Note: the PDK is modified. The flow below ran on IHP SG13G2 with a modified .lib file, in which the cells' delays, pin capacitances and power were randomly rescaled. The results are therefore not those of the original IHP SG13G2. The other PDK files (.lef, .gds, wire RC) are unchanged.

===== src/rtl/ce_frame_pkg.sv =====
// Shared types and default sizing for the ce_frame serial transmitter.
// FRAME_LEN_DEF sets the frame width in bits and GAP_LEN_DEF the minimum number of idle cycles between frames.
package ce_frame_pkg;

    localparam int FRAME_LEN_DEF = 16;
    localparam int GAP_LEN_DEF   = 1;

    typedef enum logic [1:0] {
        IDLE = 2'd0,
        SEND = 2'd1,
        GAP  = 2'd2
    } state_t;

endpackage


===== src/rtl/ce_frame_shifter.sv =====
// Load/shift register with a per-frame bit counter; last flags the final bit of a frame.
// Latency: msb is valid 1 cycle after load. No backpressure; the controller sequences load, shift and clr.
module ce_frame_shifter
    import ce_frame_pkg::*;
#(
    parameter int FRAME_LEN = FRAME_LEN_DEF
) (
    input  logic                 clk,
    input  logic                 rst,
    input  logic                 load,
    input  logic                 shift,
    input  logic                 clr,
    input  logic [FRAME_LEN-1:0] data,
    output logic                 msb,
    output logic                 last
);

    localparam int CW = $clog2(FRAME_LEN + 1);
    localparam logic [CW-1:0] CNT_LAST = CW'(FRAME_LEN);

    logic [FRAME_LEN-1:0] sr;
    logic [CW-1:0]        cnt;

    // cnt holds the 1-based index of the bit currently on msb, so it tops out at FRAME_LEN
    always_ff @(posedge clk or posedge rst) begin
        if (rst) begin
            sr  <= '0;
            cnt <= '0;
        end else if (load) begin
            sr  <= data;
            cnt <= CW'(1);
        end else if (clr) begin
            sr  <= '0;
            cnt <= '0;
        end else if (shift) begin
            sr  <= {sr[FRAME_LEN-2:0], 1'b0};
            cnt <= cnt + CW'(1);
        end
    end

    assign msb  = sr[FRAME_LEN-1];
    assign last = (cnt == CNT_LAST);

endmodule


===== src/rtl/ce_frame_tx.sv =====
// Serialises one FRAME_LEN word MSB first under a ce strobe, then holds ce low for GAP_LEN cycles.
// Latency: ce rises 1 cycle after the valid/ready handshake. Backpressure: ready is high only when idle.
// Defining CE_FRAME_TX_PARITY_EN drives the word's even parity on dout in the first cycle after a full frame.
module ce_frame_tx
    import ce_frame_pkg::*;
#(
    parameter int FRAME_LEN = FRAME_LEN_DEF,
    parameter int GAP_LEN   = GAP_LEN_DEF
) (
    input  logic                 clk,
    input  logic                 rst,
    input  logic                 valid,
    input  logic [FRAME_LEN-1:0] data,
    output logic                 ready,
    input  logic                 abort,
    output logic                 ce,
    output logic                 dout,
    output logic                 frame_done
);

`ifdef CE_FRAME_TX_PARITY_EN
    localparam int GAP_CYC = (GAP_LEN < 1) ? 1 : GAP_LEN;
`else
    localparam int GAP_CYC = GAP_LEN;
`endif
    localparam int GW = $clog2(GAP_CYC + 1);
    localparam logic [GW-1:0] GAP_LAST = GW'(GAP_CYC);

    state_t        state_q, state_d;
    logic [GW-1:0] gap_q, gap_d;
    logic          rst_done;
    logic          load, shift, clr, done_d;
    logic          msb, last;

    ce_frame_shifter #(.FRAME_LEN(FRAME_LEN)) u_shifter (
        .clk   (clk),
        .rst   (rst),
        .load  (load),
        .shift (shift),
        .clr   (clr),
        .data  (data),
        .msb   (msb),
        .last  (last)
    );

    // rst_done holds ready low until the first edge after reset is released
    assign ready = (state_q == IDLE) && rst_done;

    always_ff @(posedge clk or posedge rst) begin
        if (rst) begin
            state_q    <= IDLE;
            gap_q      <= '0;
            rst_done   <= 1'b0;
            ce         <= 1'b0;
            frame_done <= 1'b0;
        end else begin
            state_q    <= state_d;
            gap_q      <= gap_d;
            rst_done   <= 1'b1;
            ce         <= (state_d == SEND);
            frame_done <= done_d;
        end
    end

    always_comb begin
        state_d = state_q;
        gap_d   = gap_q;
        load    = 1'b0;
        shift   = 1'b0;
        clr     = 1'b0;
        done_d  = 1'b0;
        case (state_q)
            IDLE: begin
                if (valid && ready) begin
                    load    = 1'b1;
                    state_d = SEND;
                end
            end
            SEND: begin
                // abort wins over the final bit so a truncated frame never reports done
                if (abort || last) begin
                    state_d = GAP;
                    clr     = 1'b1;
                    gap_d   = GW'(1);
                    done_d  = !abort;
                end else begin
                    shift = 1'b1;
                end
            end
            GAP: begin
                if (gap_q == GAP_LAST) begin
                    state_d = IDLE;
                    gap_d   = '0;
                end else begin
                    gap_d = gap_q + GW'(1);
                end
            end
            default: state_d = IDLE;
        endcase
    end

`ifdef CE_FRAME_TX_PARITY_EN
    logic parity_q;

    always_ff @(posedge clk or posedge rst) begin
        if (rst) begin
            parity_q <= 1'b0;
        end else if (load) begin
            parity_q <= ^data;
        end
    end

    // frame_done marks exactly the first gap cycle after a completed frame
    assign dout = ce ? msb : (frame_done & parity_q);
`else
    assign dout = ce & msb;
`endif

endmodule


===== config.mk =====
export PLATFORM = ihp-sg13g2
export DESIGN_NAME = ce_frame_tx
export DESIGN_NICKNAME = d
export VERILOG_FILES = /design/src/rtl/ce_frame_pkg.sv /design/src/rtl/ce_frame_shifter.sv /design/src/rtl/ce_frame_tx.sv
export SDC_FILE = /design/constraint.sdc
export NUM_CORES = 1
export LEC_CHECK = 0
export BUFFER_PORTS_ARGS = -buffer_cell sg13g2_buf_2
export CAP_MARGIN = 20
export CORE_MARGIN = 20
export CORE_UTILIZATION = 45
export DETAILED_ROUTE_END_ITERATION = 8
export LIB_FILES = /design/modified/sg13g2_stdcell_typ_1p20V_25C.lib
export PLACE_DENSITY = 0.67
export SYNTH_ARGS = -nofsm -noshare
export SYNTH_HDL_FRONTEND = slang
export SYNTH_SLANG_ARGS = --single-unit

===== constraint.sdc =====
create_clock -name clk -period 0.8 [get_ports clk]
set_input_delay 0.16 -clock clk [delete_from_list [all_inputs] [get_ports clk]]
set_output_delay 0.16 -clock clk [all_outputs]
set_load 0.01 [all_outputs]

===== ihp-sg13g2_excerpts/config.mk =====
# Some lines of ihp-sg13g2/config.mk
# A value set with ?= is a default, which the design's own settings replace.
export DONT_USE_CELLS += \
sg13g2_lgcp_1 \
sg13g2_sighold \
sg13g2_slgcp_1 \
sg13g2_dfrbp_2
export MIN_ROUTING_LAYER    ?= Metal2
export MAX_ROUTING_LAYER    ?= Metal5

===== ihp-sg13g2_excerpts/tech.lef =====
# Some lines of ihp-sg13g2/lef/sg13g2_tech.lef
LAYER Metal1
  TYPE ROUTING ;
  DIRECTION HORIZONTAL ;
  PITCH 0.42 ;
  WIDTH 0.16 ;
END Metal1
LAYER Metal2
  TYPE ROUTING ;
  DIRECTION VERTICAL ;
  PITCH 0.48 ;
  WIDTH 0.20 ;
END Metal2
LAYER Metal3
  TYPE ROUTING ;
  DIRECTION HORIZONTAL ;
  PITCH 0.42 ;
  WIDTH 0.20 ;
END Metal3
LAYER Metal4
  TYPE ROUTING ;
  DIRECTION VERTICAL ;
  PITCH 0.48 ;
  WIDTH 0.20 ;
END Metal4
LAYER Metal5
  TYPE ROUTING ;
  DIRECTION HORIZONTAL ;
  PITCH 0.42 ;
  WIDTH 0.20 ;
END Metal5
# Some lines of ihp-sg13g2/lef/sg13g2_stdcell.lef
SITE CoreSite
  CLASS CORE ;
  SIZE 0.48 BY 3.78 ;
END CoreSite

===== ihp-sg13g2_excerpts/setRC.tcl =====
# Some lines of ihp-sg13g2/setRC.tcl
# kohm/um and pF/um, for estimates until the routed wires are extracted.
set_layer_rc -layer Metal2 -resistance 2.53519E-03 -capacitance 1.69121E-04
set_layer_rc -layer Metal3 -resistance 1.54329E-03 -capacitance 1.82832E-04
set_layer_rc -layer Metal4 -resistance 6.31424E-04 -capacitance 1.66454E-04
set_layer_rc -layer Metal5 -resistance 6.84051E-04 -capacitance 8.57431E-05
set_wire_rc -signal -resistance 2.07259E-03 -capacitance 1.73072E-04
set_wire_rc -clock -resistance 2.48603E-03 -capacitance 1.44812E-04

===== ihp-sg13g2_excerpts/modified/cells.lib =====
/* Modified .lib (not the original IHP SG13G2 values) */
/* Excerpt of the modified library that the flow read. It holds, for a selection of cell families,
   the type with the most instances after synthesis of run 1. Some cells of the worst setup path
   after synthesis of run 1 are included. Some of that path's arcs have their delay table, with only
   the index points near the path's slews and loads. The other tables are samples, cut to their
   first index points. Everything else is left out. */
/* /design/modified/sg13g2_stdcell_typ_1p20V_25C.lib (modified) */
library (sg13g2_stdcell_typ_1p20V_25C) {
  delay_model : table_lookup;
  capacitive_load_unit (1,pf);
  leakage_power_unit : "1pW";
  time_unit : "1ns";
  voltage_unit : "1V";
  nom_voltage : 1.2;
  power_lut_template (POWER_7x7ds1) {
    variable_1 : input_transition_time;
    variable_2 : total_output_net_capacitance;
  }
  lu_table_template (TIMING_DELAY_7x7ds1) {
    variable_1 : input_net_transition;
    variable_2 : total_output_net_capacitance;
  }
  power_lut_template (passive_POWER_7x1ds1) {
    variable_1 : input_transition_time;
  }
  cell (sg13g2_a21oi_1) {
    area : 9.072;
    cell_leakage_power : 62.9624;
    pin (Y) {
      direction : "output";
      function : "!((A1*A2)+B1)";
      timing () {
        related_pin : "A1";
        timing_sense : negative_unate;
        timing_type : combinational;
        cell_rise (TIMING_DELAY_7x7ds1) {
          index_1 ("0.0186, 0.0966, 0.174");
          index_2 ("0.001, 0.0234");
          values ( \
            "0.0436265, 0.166194", \
            "0.0675625, 0.196381", \
            "0.080665, 0.22176" \
          );
        }
      }
      internal_power () {
        related_pin : "B1";
        rise_power (POWER_7x7ds1) {
          index_1 ("0.0186, 0.0966");
          index_2 ("0.001, 0.0234, 0.039");
          values ( \
            "0.00229297, 0.00275047, 0.00270826", \
            "0.00223219, 0.00249601, 0.00254512" \
          );
        }
      }
    }
    pin (A1) {
      direction : "input";
      capacitance : 0.0020796;
      rise_capacitance : 0.00206028;
      fall_capacitance : 0.00209892;
    }
    pin (A2) {
      direction : "input";
      capacitance : 0.00210415;
      rise_capacitance : 0.00213612;
      fall_capacitance : 0.00207218;
    }
    pin (B1) {
      direction : "input";
      capacitance : 0.00198602;
      rise_capacitance : 0.00203467;
      fall_capacitance : 0.00193738;
    }
  }
  cell (sg13g2_and2_1) {
    area : 9.072;
    cell_leakage_power : 92.1987;
    pin (X) {
      direction : "output";
      function : "(A*B)";
      timing () {
        related_pin : "A";
        timing_sense : positive_unate;
        timing_type : combinational;
        cell_rise (TIMING_DELAY_7x7ds1) {
          index_1 ("0.0186, 0.0966");
          index_2 ("0.001, 0.0234");
          values ( \
            "0.0556899, 0.113469", \
            "0.0827292, 0.141326" \
          );
        }
      }
      internal_power () {
        related_pin : "B";
        rise_power (POWER_7x7ds1) {
          index_1 ("0.0186, 0.0966, 0.174");
          index_2 ("0.001, 0.0234, 0.039");
          values ( \
            "0.00818467, 0.00860622, 0.00860868", \
            "0.00792645, 0.00830381, 0.00840471", \
            "0.00787941, 0.00819397, 0.00823038" \
          );
        }
      }
    }
    pin (A) {
      direction : "input";
      capacitance : 0.0021866;
      rise_capacitance : 0.00218816;
      fall_capacitance : 0.00218504;
    }
    pin (B) {
      direction : "input";
      capacitance : 0.00218106;
      rise_capacitance : 0.00222697;
      fall_capacitance : 0.00213516;
    }
  }
  cell (sg13g2_buf_2) {
    area : 9.072;
    cell_leakage_power : 210.592;
    pin (X) {
      direction : "output";
      function : "A";
    }
    pin (A) {
      direction : "input";
      capacitance : 0.00217399;
      rise_capacitance : 0.00221029;
      fall_capacitance : 0.00213768;
    }
  }
  cell (sg13g2_buf_8) {
    area : 23.5872;
    pin (X) {
      direction : "output";
      function : "A";
      timing () {
        related_pin : "A";
        timing_sense : positive_unate;
        timing_type : combinational;
        cell_rise (TIMING_DELAY_7x7ds1) {
          index_1 ("0.0186, 0.0966");
          index_2 ("0.001, 0.1872, 0.312");
          values ( \
            "0.0419028, 0.0965332, 0.129434", \
            "0.0702589, 0.125771, 0.15856" \
          );
        }
      }
    }
    pin (A) {
      direction : "input";
      capacitance : 0.0071096;
      rise_capacitance : 0.00722835;
      fall_capacitance : 0.00699086;
    }
  }
  cell (sg13g2_dfrbpq_1) {
    area : 48.9888;
    cell_leakage_power : 331.835;
    pin (Q) {
      direction : "output";
      function : "IQ";
      timing () {
        related_pin : "CLK";
        timing_sense : non_unate;
        timing_type : rising_edge;
        cell_rise (TIMING_DELAY_7x7ds1) {
          index_1 ("0.0186, 0.0966");
          index_2 ("0.001, 0.0234");
          values ( \
            "0.121923, 0.172814", \
            "0.151229, 0.202568" \
          );
        }
      }
    }
    pin (CLK) {
      direction : "input";
      capacitance : 0.00246502;
      rise_capacitance : 0.00264272;
      fall_capacitance : 0.00225769;
      internal_power () {
        rise_power (passive_POWER_7x1ds1) {
          index_1 ("0.0186, 0.0966, 0.174");
          values ( \
            "0.00729089, 0.00703593, 0.00705335" \
          );
        }
      }
    }
    pin (D) {
      direction : "input";
      capacitance : 0.00126346;
      rise_capacitance : 0.00125448;
      fall_capacitance : 0.00127245;
    }
    pin (RESET_B) {
      direction : "input";
      capacitance : 0.00452713;
      rise_capacitance : 0.00453597;
      fall_capacitance : 0.00451976;
    }
    ff (IQ,IQN) {
      clear : "RESET_B'";
      clocked_on : "CLK";
      next_state : "D";
    }
  }
  cell (sg13g2_inv_1) {
    area : 5.4432;
    cell_leakage_power : 37.8019;
    pin (Y) {
      direction : "output";
      function : "!(A)";
      timing () {
        related_pin : "A";
        timing_sense : negative_unate;
        timing_type : combinational;
        cell_rise (TIMING_DELAY_7x7ds1) {
          index_1 ("0.0186, 0.0966");
          index_2 ("0.001, 0.0234, 0.039");
          values ( \
            "0.0119275, 0.0492402, 0.0743195", \
            "0.0231034, 0.0738798, 0.0999584" \
          );
        }
      }
    }
    pin (A) {
      direction : "input";
      capacitance : 0.00206456;
      rise_capacitance : 0.00210182;
      fall_capacitance : 0.00202731;
    }
  }
  cell (sg13g2_nand2_1) {
    area : 7.2576;
    cell_leakage_power : 47.9349;
    pin (Y) {
      direction : "output";
      function : "!(A*B)";
    }
    pin (A) {
      direction : "input";
      capacitance : 0.00236646;
      rise_capacitance : 0.00240066;
      fall_capacitance : 0.00233226;
    }
    pin (B) {
      direction : "input";
      capacitance : 0.00244206;
      rise_capacitance : 0.00253874;
      fall_capacitance : 0.00234536;
    }
  }
  cell (sg13g2_nand3_1) {
    area : 9.072;
    pin (Y) {
      direction : "output";
      function : "!(A*B*C)";
      timing () {
        related_pin : "A";
        timing_sense : negative_unate;
        timing_type : combinational;
        cell_fall (TIMING_DELAY_7x7ds1) {
          index_1 ("0.0186, 0.0966");
          index_2 ("0.001, 0.0234");
          values ( \
            "0.0426117, 0.174836", \
            "0.067338, 0.210569" \
          );
        }
      }
    }
    pin (A) {
      direction : "input";
      capacitance : 0.00236141;
      rise_capacitance : 0.00239091;
      fall_capacitance : 0.00233192;
    }
    pin (B) {
      direction : "input";
      capacitance : 0.00246778;
      rise_capacitance : 0.00255423;
      fall_capacitance : 0.00238134;
    }
    pin (C) {
      direction : "input";
      capacitance : 0.00244292;
      rise_capacitance : 0.00254221;
      fall_capacitance : 0.00234363;
    }
  }
  cell (sg13g2_nand4_1) {
    area : 10.8864;
    pin (Y) {
      direction : "output";
      function : "!(A*B*C*D)";
      timing () {
        related_pin : "B";
        timing_sense : negative_unate;
        timing_type : combinational;
        cell_rise (TIMING_DELAY_7x7ds1) {
          index_1 ("0.0186, 0.0966");
          index_2 ("0.001, 0.0234");
          values ( \
            "0.0303061, 0.091817", \
            "0.0580904, 0.134027" \
          );
        }
      }
    }
    pin (A) {
      direction : "input";
      capacitance : 0.00235424;
      rise_capacitance : 0.00238003;
      fall_capacitance : 0.00232846;
    }
    pin (B) {
      direction : "input";
      capacitance : 0.00246848;
      rise_capacitance : 0.00254772;
      fall_capacitance : 0.00238923;
    }
    pin (C) {
      direction : "input";
      capacitance : 0.00248384;
      rise_capacitance : 0.0025735;
      fall_capacitance : 0.00239417;
    }
    pin (D) {
      direction : "input";
      capacitance : 0.00245946;
      rise_capacitance : 0.00255944;
      fall_capacitance : 0.00235948;
    }
  }
  cell (sg13g2_nor2_1) {
    area : 7.2576;
    cell_leakage_power : 97.8497;
    pin (Y) {
      direction : "output";
      function : "!(A+B)";
    }
    pin (A) {
      direction : "input";
      capacitance : 0.00240214;
      rise_capacitance : 0.00237962;
      fall_capacitance : 0.00242465;
    }
    pin (B) {
      direction : "input";
      capacitance : 0.00230606;
      rise_capacitance : 0.00236429;
      fall_capacitance : 0.00224782;
    }
  }
  cell (sg13g2_nor2b_2) {
    area : 12.7008;
    pin (Y) {
      direction : "output";
      function : "!(A+!B_N)";
      timing () {
        related_pin : "B_N";
        timing_sense : positive_unate;
        timing_type : combinational;
        cell_rise (TIMING_DELAY_7x7ds1) {
          index_1 ("0.0186, 0.0966, 0.174");
          index_2 ("0.001, 0.0468");
          values ( \
            "0.0549901, 0.149787", \
            "0.0816088, 0.176489", \
            "0.099281, 0.194716" \
          );
        }
      }
    }
    pin (A) {
      direction : "input";
      capacitance : 0.0044806;
      rise_capacitance : 0.0046041;
      fall_capacitance : 0.00435711;
    }
    pin (B_N) {
      direction : "input";
      capacitance : 0.00211757;
      rise_capacitance : 0.00215277;
      fall_capacitance : 0.00208238;
    }
  }
  cell (sg13g2_o21ai_1) {
    area : 9.072;
    cell_leakage_power : 124.107;
    pin (Y) {
      direction : "output";
      function : "!((A1+A2)*B1)";
      timing () {
        related_pin : "A1";
        timing_sense : negative_unate;
        timing_type : combinational;
        cell_rise (TIMING_DELAY_7x7ds1) {
          index_1 ("0.0186, 0.0966");
          index_2 ("0.001, 0.0234, 0.039");
          values ( \
            "0.0507995, 0.169957, 0.251548", \
            "0.0724647, 0.194584, 0.276391" \
          );
        }
      }
    }
    pin (A1) {
      direction : "input";
      capacitance : 0.00256238;
      rise_capacitance : 0.00263278;
      fall_capacitance : 0.00249198;
    }
    pin (A2) {
      direction : "input";
      capacitance : 0.00253886;
      rise_capacitance : 0.00268093;
      fall_capacitance : 0.00239678;
    }
    pin (B1) {
      direction : "input";
      capacitance : 0.00243932;
      rise_capacitance : 0.00250771;
      fall_capacitance : 0.00237093;
    }
  }
  cell (sg13g2_or3_2) {
    area : 14.5152;
    cell_leakage_power : 165.273;
    pin (X) {
      direction : "output";
      function : "(A+B+C)";
      timing () {
        related_pin : "A";
        timing_sense : positive_unate;
        timing_type : combinational;
        cell_rise (TIMING_DELAY_7x7ds1) {
          index_1 ("0.0186, 0.0966, 0.174");
          index_2 ("0.001, 0.0468");
          values ( \
            "0.0461706, 0.0918381", \
            "0.0733119, 0.119418", \
            "0.0927576, 0.140121" \
          );
        }
      }
    }
    pin (A) {
      direction : "input";
      capacitance : 0.00255983;
      rise_capacitance : 0.00256804;
      fall_capacitance : 0.00255162;
    }
    pin (B) {
      direction : "input";
      capacitance : 0.00249632;
      rise_capacitance : 0.00253077;
      fall_capacitance : 0.00246188;
    }
    pin (C) {
      direction : "input";
      capacitance : 0.00237274;
      rise_capacitance : 0.00247005;
      fall_capacitance : 0.00227544;
    }
  }
  cell (sg13g2_tiehi) {
    area : 7.2576;
    cell_leakage_power : 33.6783;
    pin (L_HI) {
      direction : "output";
      function : "1";
    }
  }
  cell (sg13g2_xnor2_1) {
    area : 14.5152;
    cell_leakage_power : 218.139;
    pin (Y) {
      direction : "output";
      function : "!(A^B)";
      timing () {
        related_pin : "A";
        timing_sense : non_unate;
        timing_type : combinational;
        cell_rise (TIMING_DELAY_7x7ds1) {
          index_1 ("0.0186, 0.0966, 0.174");
          index_2 ("0.001, 0.0234, 0.039");
          values ( \
            "0.0527642, 0.180823, 0.268057", \
            "0.0794797, 0.212026, 0.299613", \
            "0.0960758, 0.238976, 0.32732" \
          );
        }
      }
    }
    pin (A) {
      direction : "input";
      capacitance : 0.00573423;
      rise_capacitance : 0.00576808;
      fall_capacitance : 0.00570037;
    }
    pin (B) {
      direction : "input";
      capacitance : 0.00519008;
      rise_capacitance : 0.0052118;
      fall_capacitance : 0.00516835;
    }
  }
}

Results with the modified .lib:
# The excerpt's cells in the synthesized netlist of run 1
# synth_cells_by_type
cell_type,count,area_um2
dfrbpq_1,26,1273.7
nor2_1,20,145.2
and2_1,18,163.3
a21oi_1,17,154.2
nand2_1,6,43.5
inv_1,5,27.2
buf_2,4,36.3
nand3_1,4,36.3
o21ai_1,4,36.3
buf_8,3,70.8
xnor2_1,3,43.5
nand4_1,3,32.7
or3_2,1,14.5
nor2b_2,1,12.7
tiehi,1,7.3
other types (11),29,327.8
total,145,2425.3

# Worst setup path after synthesis of run 1, arc by arc
# Ideal clock, no wire load.
# synth_path_start
path_type,reg-to-reg
launch_clock_arrival_ns,0.0000
# synth_path_arcs
cell_type,arc,edges,input_slew_ns,fanout,load_pF,cell_delay_ns,out_arrival_ns
dfrbpq_1,CLK to Q,rise to rise,0.0000,2,0.0172,0.1517,0.1517
buf_8,A to X,rise to rise,0.0620,8,0.0233,0.0643,0.2160
nor2b_2,B_N to Y,rise to rise,0.0203,3,0.0167,0.0880,0.3040
buf_8,A to X,rise to rise,0.0624,10,0.0231,0.0644,0.3684
nand3_1,A to Y,rise to fall,0.0202,1,0.0024,0.0514,0.4197
nand4_1,B to Y,fall to rise,0.0471,1,0.0025,0.0451,0.4648
nand3_1,C to Y,rise to fall,0.0338,1,0.0013,0.0619,0.5267
# synth_capture
arrival_time_ns,0.5267
required_time_ns,0.7023
path_slack_ns,0.1756

Results with the modified .lib:
==> results of run 1 <==
kinds of logic after synthesis:
kind of cell,count (synthesis),share of synthesized area
other cells,1,0.002992
compound gates,37,0.1516
xor+xnor,3,0.01795
flops,26,0.5252
simple gates,63,0.2289
buf+inv,15,0.07332
per-layer routing:
metal	part of all wire	GRT usage
Metal2	0.55	0.1231
Metal3	0.45	0.07899
Metal4	0.0062	0
Metal5	0	0
stage by stage:
step	hold WS [ns]	setup slack (ns)	cell area, µm²	utilization	std cells
floorplan	0.2008	0.1756	2426	-	145
global placement	0.2251	0.1013	2625	0.5289	177
detailed placement	0.2251	0.08163	2625	0.5289	177
CTS	0.1153	0.04248	2716	0.5471	184
global route	0.1175	0.00004768	2736	0.5512	186
finish	0.1222	0.08328	2736	0.5512	186
worst max-delay path by stage:
stage / slack [ns] / endpoint / from / cells after the start
6_report: 0.08 / u_shifter.sr[5]$_DFFE_PP0P_ / u_shifter.cnt[0]$_DFFE_PP0P_ / 5
5_1_grt: 0.00005 / u_shifter.sr[5]$_DFFE_PP0P_ / u_shifter.cnt[0]$_DFFE_PP0P_ / 5
4_1_cts: 0.04 / u_shifter.sr[5]$_DFFE_PP0P_ / u_shifter.cnt[0]$_DFFE_PP0P_ / 5
3_5_place_dp: 0.08 / u_shifter.sr[13]$_DFFE_PP0P_ / u_shifter.cnt[0]$_DFFE_PP0P_ / 5
3_3_place_gp: 0.10 / u_shifter.sr[2]$_DFFE_PP0P_ / u_shifter.cnt[0]$_DFFE_PP0P_ / 5
2_1_floorplan: 0.18 / u_shifter.cnt[1]$_DFFE_PP0P_ / state_q[0]$_DFF_PP0_ / 6
cells in the final DEF, fill, tap and decap left out:
cell / netlist / final
and2_1: 18 / 18
nor2_1: 20 / 20
nor2_2: 1 / 1
dfrbpq_2: 0 / 2
nand2b_1: 1 / 1
a21oi_1: 17 / 17
nand3b_1: 1 / 1
nor3_1: 1 / 1
xnor2_1: 3 / 3
nor4_1: 1 / 1
tiehi: 1 / 1
nand4_1: 3 / 3
buf_1: 0 / 18
buf_2: 4 / 28
dfrbpq_1: 26 / 24
nor3_2: 1 / 1
a21oi_2: 1 / 1
or3_2: 1 / 1
o21ai_1: 4 / 4
nor2b_2: 1 / 1
nand2_1: 6 / 6
a22oi_1: 15 / 15
inv_1: 5 / 5
nor2b_1: 3 / 3
buf_4: 3 / 5
nand3_1: 4 / 4
nand2_2: 1 / 1
sequential cells by signal, indices dropped and copies added (netlist names):
| signal | count |
|---|---|
| u_shifter.sr | 16 |
| u_shifter.cnt | 5 |
| state_q | 2 |
| frame_done | 1 |
| gap_q | 1 |
| rst_done | 1 |
power by group through the flow:
stage               Combinational, mW  Sequential (mW)  Clock [mW]
floorplan                       0.653             1.72           0
global placement                0.747             1.77           0
detailed placement              0.773             1.78           0
CTS                             0.785             1.77       0.554
global route                    0.887             1.81       0.598
finish                          0.788             1.78       0.532
what timing repair did:
item / in CTS / in global routing
endpoints found under the setup margin: 0 / 5
setup buffers: 0 / 2
resized for setup: 0 / 3
hold endpoints to repair: 0 / 0
layout make-up:
| class | instances | area [µm²] |
|---|---|---|
| sequential | 26 | 1277 |
| tie | 1 | 7.258 |
| multi-input combinational | 103 | 967.1 |
| clock buffer | 7 | 90.72 |
| timing repair buffer | 44 | 366.5 |
| inverter | 5 | 27.22 |
| fill | 295 | 2228 |
worst register-to-register path: stages, from the launching register on:
cell and delay (ns):
dfrbpq_1 0.17, nor3_2 0.08, a21oi_2 0.08, buf_2 0.09, a22oi_1 0.09, a21oi_1 0.09
==> results.ini, run 1 <==
[clocking]
numCtsBuffers=5
path_clk_slew_ns=0.03
clk_latency_ns=0.14
clockBufferDepth=2
htree_levels=2
cts_tree=built
ctsHoldBuffers=0
cts_sinks=26
cts_root_buf=buf_4

[route]
vias=1091
drt-total-wl_mm=4.215
wl_metal4_um=26
wl_metal3_mm=1.880
drtPass1Iterations=4
wl_per_cell_um=22.66
viasPerCell=5.866
drt_iter0_drc=69
drc_errors=0
drtAntennaViolNets=0
drt-metal2-wl_mm=2.308

[logic_synthesis]
synth_ff_type=dfrbpq_1
synth.top_cell.area_share=0.5252
yosysWarnings=1
synthesis.area_um2=2426
synth_area_per_cell_um2=16.73
synth_cells=145
yosysTopAreaCell=dfrbpq_1
synthesis.nets=165
ys_top_cells_by_area=dfrbpq_1, and2_1, a22oi_1
synth.distinct_cells=26
synthTopCellsByCount=dfrbpq_1, nor2_1, and2_1
synth_seq_cells=26
ys_seq_area_frac=0.5252
synth_most_common_cell=dfrbpq_1

[sta]
rsz0062_at_grt=no
timing.final.crit_share=0.8959
setup_tns_ns=0
clock_skew_ns=0.001136
drv_fanout=0
fmax_ghz=1.395
finalSetupViolCount=0
worst_pin_slew_ns=0.1217
finalHoldViolCount=0
finalCriticalPeriod_ns=0.7167
drv_slew=0
slew_headroom=0.9514

[floorplan]
die_w_um=113.4
start_util=0.4887
core_area_um2=4964
die_area_um2=12860
rows=18
n_tap_cell=0
io_pins=24
fp.dieH_um=113.4

[pwr]
internal_power_mw=2.327
power_frac_clock=0.172
swShare=0.2485
pwr_density_cell_nw_per_um2=1132
p_leak_nw=95.39
total_power_mw=3.097
p_seq_frac=0.574
switchingPower_uw=769.7
combPwrFrac=0.254
irDropWorstVdd_mv=10.58

[placement]
gp_congestion=0.4935
io_buffers=23
dp.final_hpwl_mm=3.192

[critical_path]
start_kind=flop
crit_chain=nor3_2 -> a21oi_2 -> buf_2 -> a22oi_1 -> a21oi_1
cp_data_arrival_time_ns=0.76
crit_buf_inv=1
timing.rr.end=u_shifter.sr[5]$_DFFE_PP0P_
cpMaxStageDelayCell=dfrbpq_1
crit-reg2reg-launch=u_shifter.cnt[0]$_DFFE_PP0P_
cpLargestDelayFamily=compound AO/OA/AOI/OAI gates
endpoint_kind=flop
path_max_fanout=8
critPathKind=flop to flop
cp_slowest_stage_delay_ns=0.17
worstRegToRegCells=5
cp.required_ns=0.84
regToRegSetupSlack_ns=0.08

[run]
cap_violations=0

[worst_hold_path]
holdCritStartpoint=abort
min_to=frame_done$_DFF_PP0_
holdPathStages=2
hp-class=primary input to flop

[global_route]
grt_pass1_vias=1101
grt_use_total=0.04918
grt_pass1_wl_mm=6.832
overflow=0
grt_max_degree=9
antenna_found_initial=0

[status]
outcome=completed

[finish]
final_nets=206
area_delta_synth_final_pct=12.79
antennaDiodeCount=0
layout-drive-gt1-share=0.2204

(Power assumes the default switching activity.)
==> inputs of run 2 (changes only) <==
Settings changed: CORE_UTILIZATION 45 to 54, GPL_TIMING_DRIVEN from default to 0, PLACE_DENSITY 0.67 to 0.79.
Clock period 0.8 ns to 0.9 ns, I/O delays scaled along.
Results with the modified .lib:
==> results.ini, run 2 (synthesized netlist as in run 1, its figures left out) <==
[critical_path]
cpMaxStageDelayCell=dfrbpq_1  ; unchanged
cp_data_arrival_time_ns=0.86  ; was 0.76 ns
crit_chain=buf_8 -> nor2_2 -> nand3_1 -> buf_2 -> buf_2 -> buf_4 -> buf_1 -> a21oi_1  ; was nor3_2 -> a21oi_2 -> buf_2 -> a22oi_1 -> a21oi_1
cp_slowest_stage_delay_ns=0.15  ; was 0.17 ns
cpLargestDelayFamily=buffers and inverters  ; was compound AO/OA/AOI/OAI gates
crit_buf_inv=5  ; was 1
timing.rr.end=u_shifter.sr[4]$_DFFE_PP0P_  ; was u_shifter.sr[5]$_DFFE_PP0P_
worstRegToRegCells=8  ; was 5
regToRegSetupSlack_ns=0.08  ; about the same
path_max_fanout=8  ; unchanged
cp.required_ns=0.94  ; was 0.84 ns
start_kind=flop  ; unchanged
crit-reg2reg-launch=state_q[0]$_DFF_PP0_  ; was u_shifter.cnt[0]$_DFFE_PP0P_
path_common_cell=buf_2
critPathKind=flop to flop  ; unchanged
endpoint_kind=flop  ; unchanged

[global_route]
grt_pass1_wl_mm=6.645  ; was 6.832 mm
grt_use_total=0.05325  ; was 0.04918
antenna_found_initial=0  ; unchanged
grt_pass1_vias=1142  ; was 1101
overflow=0  ; unchanged
grt_max_degree=9  ; unchanged

[clocking]
cts_root_buf=buf_2  ; was buf_4
path_clk_slew_ns=0.05  ; was 0.03 ns
clk_latency_ns=0.14  ; about the same
numCtsBuffers=5  ; unchanged
clockBufferDepth=2  ; unchanged
cts_sinks=26  ; unchanged
cts_tree=built  ; unchanged
htree_levels=2  ; unchanged

[floorplan]
rows=17  ; was 18
io_pins=24  ; unchanged
die_w_um=107.0  ; was 113.4 µm
core_area_um2=4287  ; was 4964 µm²
die_area_um2=11450  ; was 12860 µm²
start_util=0.5658  ; was 0.4887
fp.dieH_um=107.0  ; was 113.4 µm
n_tap_cell=0  ; unchanged

[route]
drt_iter0_drc=73  ; was 69
vias=1096  ; was 1091
viasPerCell=5.830  ; was 5.866
drtPass1Iterations=4  ; unchanged
highest_layer=Metal4  ; unchanged
drt-metal2-wl_mm=2.273  ; was 2.308 mm
drtAntennaViolNets=0  ; unchanged
drc_errors=0  ; unchanged
wl_per_cell_um=21.99  ; was 22.66 µm
drt-total-wl_mm=4.134  ; was 4.215 mm
wl_metal3_mm=1.816  ; was 1.880 mm
wl_metal4_um=44  ; was 26 µm

[pwr]
pwr_density_cell_nw_per_um2=968.4  ; was 1132 nW/µm²
irDropWorstVdd_mv=9.571  ; was 10.58 mV
p_leak_nw=70.38  ; was 95.39 nW

[sta]
rsz0062_at_grt=no  ; unchanged
drv_slew=0  ; unchanged
finalCriticalPeriod_ns=0.8152  ; was 0.7167 ns
finalHoldViolCount=0  ; unchanged
timing.final.crit_share=0.9058  ; was 0.8959
whs_ns=0.1379  ; was 0.1222 ns
clock_skew_ns=0.003162  ; was 0.001136 ns
drv_fanout=0  ; unchanged
fmax_ghz=1.227  ; was 1.395 GHz
worst_pin_slew_ns=0.1641  ; was 0.1217 ns
finalSetupViolCount=0  ; unchanged
slew_headroom=0.9346  ; was 0.9514
setup_tns_ns=0  ; unchanged

[finish]
final_common_cell=buf_2  ; unchanged
antennaDiodeCount=0  ; unchanged
layout-drive-gt1-share=0.2500  ; was 0.2204
layout_common_cells=buf_2, dfrbpq_1, nor2_1, and2_1, a21oi_1  ; was buf_2, dfrbpq_1, nor2_1, and2_1, buf_1
largest_register_ffs=16  ; unchanged
fillers=237  ; was 295
largestRegisters=u_shifter.sr x16, u_shifter.cnt x5, state_q x2  ; unchanged
fin_util=0.6517  ; was 0.5512
regMostFlops=u_shifter.sr  ; unchanged
final_nets=208  ; was 206
area_delta_synth_final_pct=15.18  ; was 12.79%

[placement]
gp_congestion=0.5163  ; was 0.4935
io_buffers=23  ; unchanged
dp.final_hpwl_mm=3.272  ; was 3.192 mm

[status]
outcome=completed  ; unchanged

[run]
cap_violations=0  ; unchanged

[worst_hold_path]
hp-class=primary input to flop  ; unchanged
min_to=frame_done$_DFF_PP0_  ; unchanged
holdCritStartpoint=abort  ; unchanged
holdPathStages=2  ; unchanged

-- run 2: cell count changes in the layout (fill, tap and decap cells not counted) --
cell | before | now
buf_8 | 0 | 3
dfrbpq_2 | 2 | 0
buf_2 | 28 | 35
dfrbpq_1 | 24 | 26
buf_4 | 5 | 3
buf_1 | 18 | 12
-- run 2: worst reg2reg max path: cells and delay by family (launching register included) --
family / cells / stage delay, ns
AND/OR/NAND/NOR: 2 / 0.10
AO/OA/AOI/OAI: 1 / 0.09
buffers and inverters: 5 / 0.38
flip-flops: 1 / 0.15
-- run 2: power breakdown --
group          internal [mW]  switching, mW
combinational          0.449          0.325
clock                  0.162          0.204
sequential              1.42          0.150
total                   2.03          0.678
-- run 2: metrics by stage --
step           std cells  setup slack (ns)  power (mW)  instance area (µm²)
2_1_floorplan        145            0.2756       2.108                 2426
5_1_grt              188           0.01784       2.874                 2794
6_report             188           0.08482       2.706                 2794
3_5_place_dp         181           0.05418       2.349                 2729
4_1_cts              188           0.04118       2.715                 2792
3_3_place_gp         168            0.2260       2.271                 2635
-- run 2: how the worst max path moves through the flow --
stage,startpoint,endpoint,slack (ns),depth (start not counted)
finish,state_q[0]$_DFF_PP0_,u_shifter.sr[4]$_DFFE_PP0P_,0.08,8
global route,state_q[0]$_DFF_PP0_,u_shifter.sr[5]$_DFFE_PP0P_,0.02,8
CTS,state_q[0]$_DFF_PP0_,u_shifter.sr[10]$_DFFE_PP0P_,0.04,9
detailed placement,valid,u_shifter.sr[10]$_DFFE_PP0P_,0.05,8
global placement,rst,u_shifter.sr[6]$_DFFE_PP0P_,0.23,2
floorplan,state_q[0]$_DFF_PP0_,u_shifter.cnt[1]$_DFFE_PP0P_,0.28,6
-- run 2: timing repair --
action                                  4_1_cts  5_1_grt
hold buffers                                  0        0
setup buffers                                 0        0
endpoints found under the setup margin        0       13
gates resized for setup                       0        1
-- run 2: layout make-up --
class	count	area, µm²	share of cell area
Buffer	10	150.6	0.05390
Clock buffer	7	63.50	0.02273
Inverter	5	27.22	0.009740
Multi-Input combinational cell	103	967.1	0.3461
Sequential cell	26	1274	0.4558
Tie cell	1	7.258	0.002597
Timing Repair Buffer	36	304.8	0.1091
-- run 2: per-layer routing --
metal / vias up / GRT usage
Metal5: - / 0
Metal4: 0 / 0
Metal3: 13 / 0.08720
Metal2: 484 / 0.1313
Metal1: 599 / -
==> inputs of run 3 (changes only) <==
Settings changed: RECOVER_POWER from default to 100.
Results with the modified .lib:
==> results.ini, run 3 (synthesized netlist as in run 1, its figures left out) <==
[sta]
clock_skew_ns=0.003279  ; was 0.003162 ns
drv_fanout=0  ; unchanged
setup_tns_ns=0  ; unchanged
finalCriticalPeriod_ns=0.8112  ; was 0.8152 ns
whs_ns=0.1342  ; was 0.1379 ns
rsz0062_at_grt=no  ; unchanged
timing.final.crit_share=0.9013  ; was 0.9058
slew_headroom=0.9347  ; was 0.9346
drv_slew=0  ; unchanged
worst_pin_slew_ns=0.1636  ; was 0.1641 ns
finalHoldViolCount=0  ; unchanged
finalSetupViolCount=0  ; unchanged
fmax_ghz=1.233  ; was 1.227 GHz

[route]
drt_iter0_drc=105  ; was 73
vias=1097  ; was 1096
drt-total-wl_mm=4.142  ; was 4.134 mm
drc_errors=0  ; unchanged
wl_per_cell_um=22.03  ; was 21.99 µm
drtAntennaViolNets=0  ; unchanged
viasPerCell=5.835  ; was 5.830
drtPass1Iterations=3  ; was 4

[finish]
final_nets=208  ; unchanged
final_cell_area_um2=2763  ; was 2794 µm²
fin_util=0.6445  ; was 0.6517
largestRegisters=u_shifter.sr x16, u_shifter.cnt x5, state_q x2  ; unchanged
largest_register_ffs=16  ; unchanged
final_common_cell=buf_2  ; unchanged
layout-drive-gt1-share=0.2021  ; was 0.2500
antennaDiodeCount=0  ; unchanged
regMostFlops=u_shifter.sr  ; unchanged
layout_common_cells=buf_2, dfrbpq_1, nor2_1, buf_1  ; was buf_2, dfrbpq_1, nor2_1, and2_1, a21oi_1
area_delta_synth_final_pct=13.91  ; was 15.18%

[floorplan]
die_w_um=107.0  ; unchanged
n_tap_cell=0  ; unchanged
start_util=0.5658  ; unchanged
rows=17  ; unchanged
core_area_um2=4287  ; unchanged
die_area_um2=11450  ; unchanged
io_pins=24  ; unchanged
fp.dieH_um=107.0  ; unchanged

[status]
outcome=completed  ; unchanged

[global_route]
antenna_found_initial=0  ; unchanged
grt_use_total=0.05325  ; unchanged
grt_pass1_vias=1142  ; unchanged
overflow=0  ; unchanged
grt_max_degree=9  ; unchanged
grt_pass1_wl_mm=6.645  ; unchanged

[critical_path]
start_kind=flop  ; unchanged
cp_slowest_stage_delay_ns=0.15  ; about the same
path_max_fanout=8  ; unchanged
critPathKind=flop to flop  ; unchanged
cpMaxStageDelayCell=dfrbpq_1  ; unchanged
path_common_cell=buf_1  ; was buf_2
endpoint_kind=flop  ; unchanged
cp_data_arrival_time_ns=0.85  ; was 0.86 ns
cp.required_ns=0.94  ; about the same
crit_chain=buf_8 -> nor2_2 -> nand3_1 -> buf_1 -> buf_2 -> buf_4 -> buf_1 -> a21oi_1  ; was buf_8 -> nor2_2 -> nand3_1 -> buf_2 -> buf_2 -> buf_4 -> buf_1 -> a21oi_1
worstRegToRegCells=8  ; unchanged

[pwr]
p_seq_frac=0.582  ; was 0.579
switchingPower_uw=674.0  ; was 678.4 µW
swShare=0.2509  ; was 0.2507
power_frac_clock=0.136  ; was 0.135
pwr_density_cell_nw_per_um2=972.1  ; was 968.4 nW/µm²
irDropWorstVdd_mv=9.562  ; was 9.571 mV
internal_power_mw=2.012  ; was 2.028 mW
combPwrFrac=0.282  ; was 0.286
p_leak_nw=70.16  ; was 70.38 nW

[worst_hold_path]
holdPathStages=2  ; unchanged
hp-class=primary input to flop  ; unchanged

[run]
cap_violations=0  ; unchanged

[clocking]
htree_levels=2  ; unchanged
clockBufferDepth=2  ; unchanged
numCtsBuffers=5  ; unchanged
cts_sinks=26  ; unchanged
cts_root_buf=buf_2  ; unchanged
clk_latency_ns=0.14  ; about the same
path_clk_slew_ns=0.05  ; about the same
cts_tree=built  ; unchanged

[placement]
gp_congestion=0.5163  ; unchanged
io_buffers=23  ; unchanged
placed_area_um2=2729  ; unchanged
dp.final_hpwl_mm=3.272  ; unchanged

-- run 3: area by class of cell --
class | count | area, µm²
Tie cell | 1 | 7.258
Timing Repair Buffer | 36 | 299.4
Multi-Input combinational cell | 103 | 954.4
Inverter | 5 | 27.22
Fill cell | 245 | 1524
Buffer | 10 | 137.9
Clock buffer | 7 | 63.50
Sequential cell | 26 | 1274
-- run 3: power by group through the flow --
stage	clock (mW)	combinational (mW)	sequential, mW
after global placement	0	0.710	1.56
after CTS	0.377	0.773	1.57
after global routing	0.412	0.850	1.59
final	0.365	0.757	1.56
after detailed placement	0	0.771	1.58
after floorplan	0	0.580	1.53
-- run 3: timing repair --
item,CTS,global route
hold buffers,0,0
hold endpoints to repair,0,0
setup buffers,0,0
endpoints found under the setup margin,0,13
resized for setup,0,1
-- run 3: worst max-delay path, delay by kind of cell (launching register included) --
| family | cells | cell delay, ns |
|---|---|---|
| AO/OA/AOI/OAI | 1 | 0.09 |
| buffers and inverters | 5 | 0.37 |
| flip-flops | 1 | 0.15 |
| AND/OR/NAND/NOR | 2 | 0.10 |
-- run 3: metal layers --
layer,wire length [µm],global-route usage,vias up
Metal1,-,-,601
Metal5,0,0,-
Metal2,2299,0.1313,488
Metal4,32,0,0
Metal3,1811,0.08720,8
-- run 3: per-stage QoR --
step | setup WS, ns | total power [mW] | std cells
2_1_floorplan | 0.2756 | 2.108 | 145
3_3_place_gp | 0.2260 | 2.271 | 168
3_5_place_dp | 0.05418 | 2.349 | 181
4_1_cts | 0.04118 | 2.715 | 188
5_1_grt | 0.01885 | 2.853 | 188
6_report | 0.08881 | 2.686 | 188
-- run 3: worst paths after layout --
| kind | end | slack (ns) | from |
|---|---|---|---|
| worst max-delay path | u_shifter.sr[4]$_DFFE_PP0P_ | 0.09 | state_q[0]$_DFF_PP0_ |
| worst min-delay path | frame_done$_DFF_PP0_ | 0.13 | abort |
| worst max register to register | u_shifter.sr[4]$_DFFE_PP0P_ | 0.09 | state_q[0]$_DFF_PP0_ |
| worst min register to register | u_shifter.sr[0]$_DFFE_PP0P_ | 0.23 | u_shifter.sr[0]$_DFFE_PP0P_ |
| max in group asynchronous | u_shifter.cnt[2]$_DFFE_PP0P_ | 0.39 | rst |
| min in group asynchronous | u_shifter.sr[6]$_DFFE_PP0P_ | 0.31 | rst |
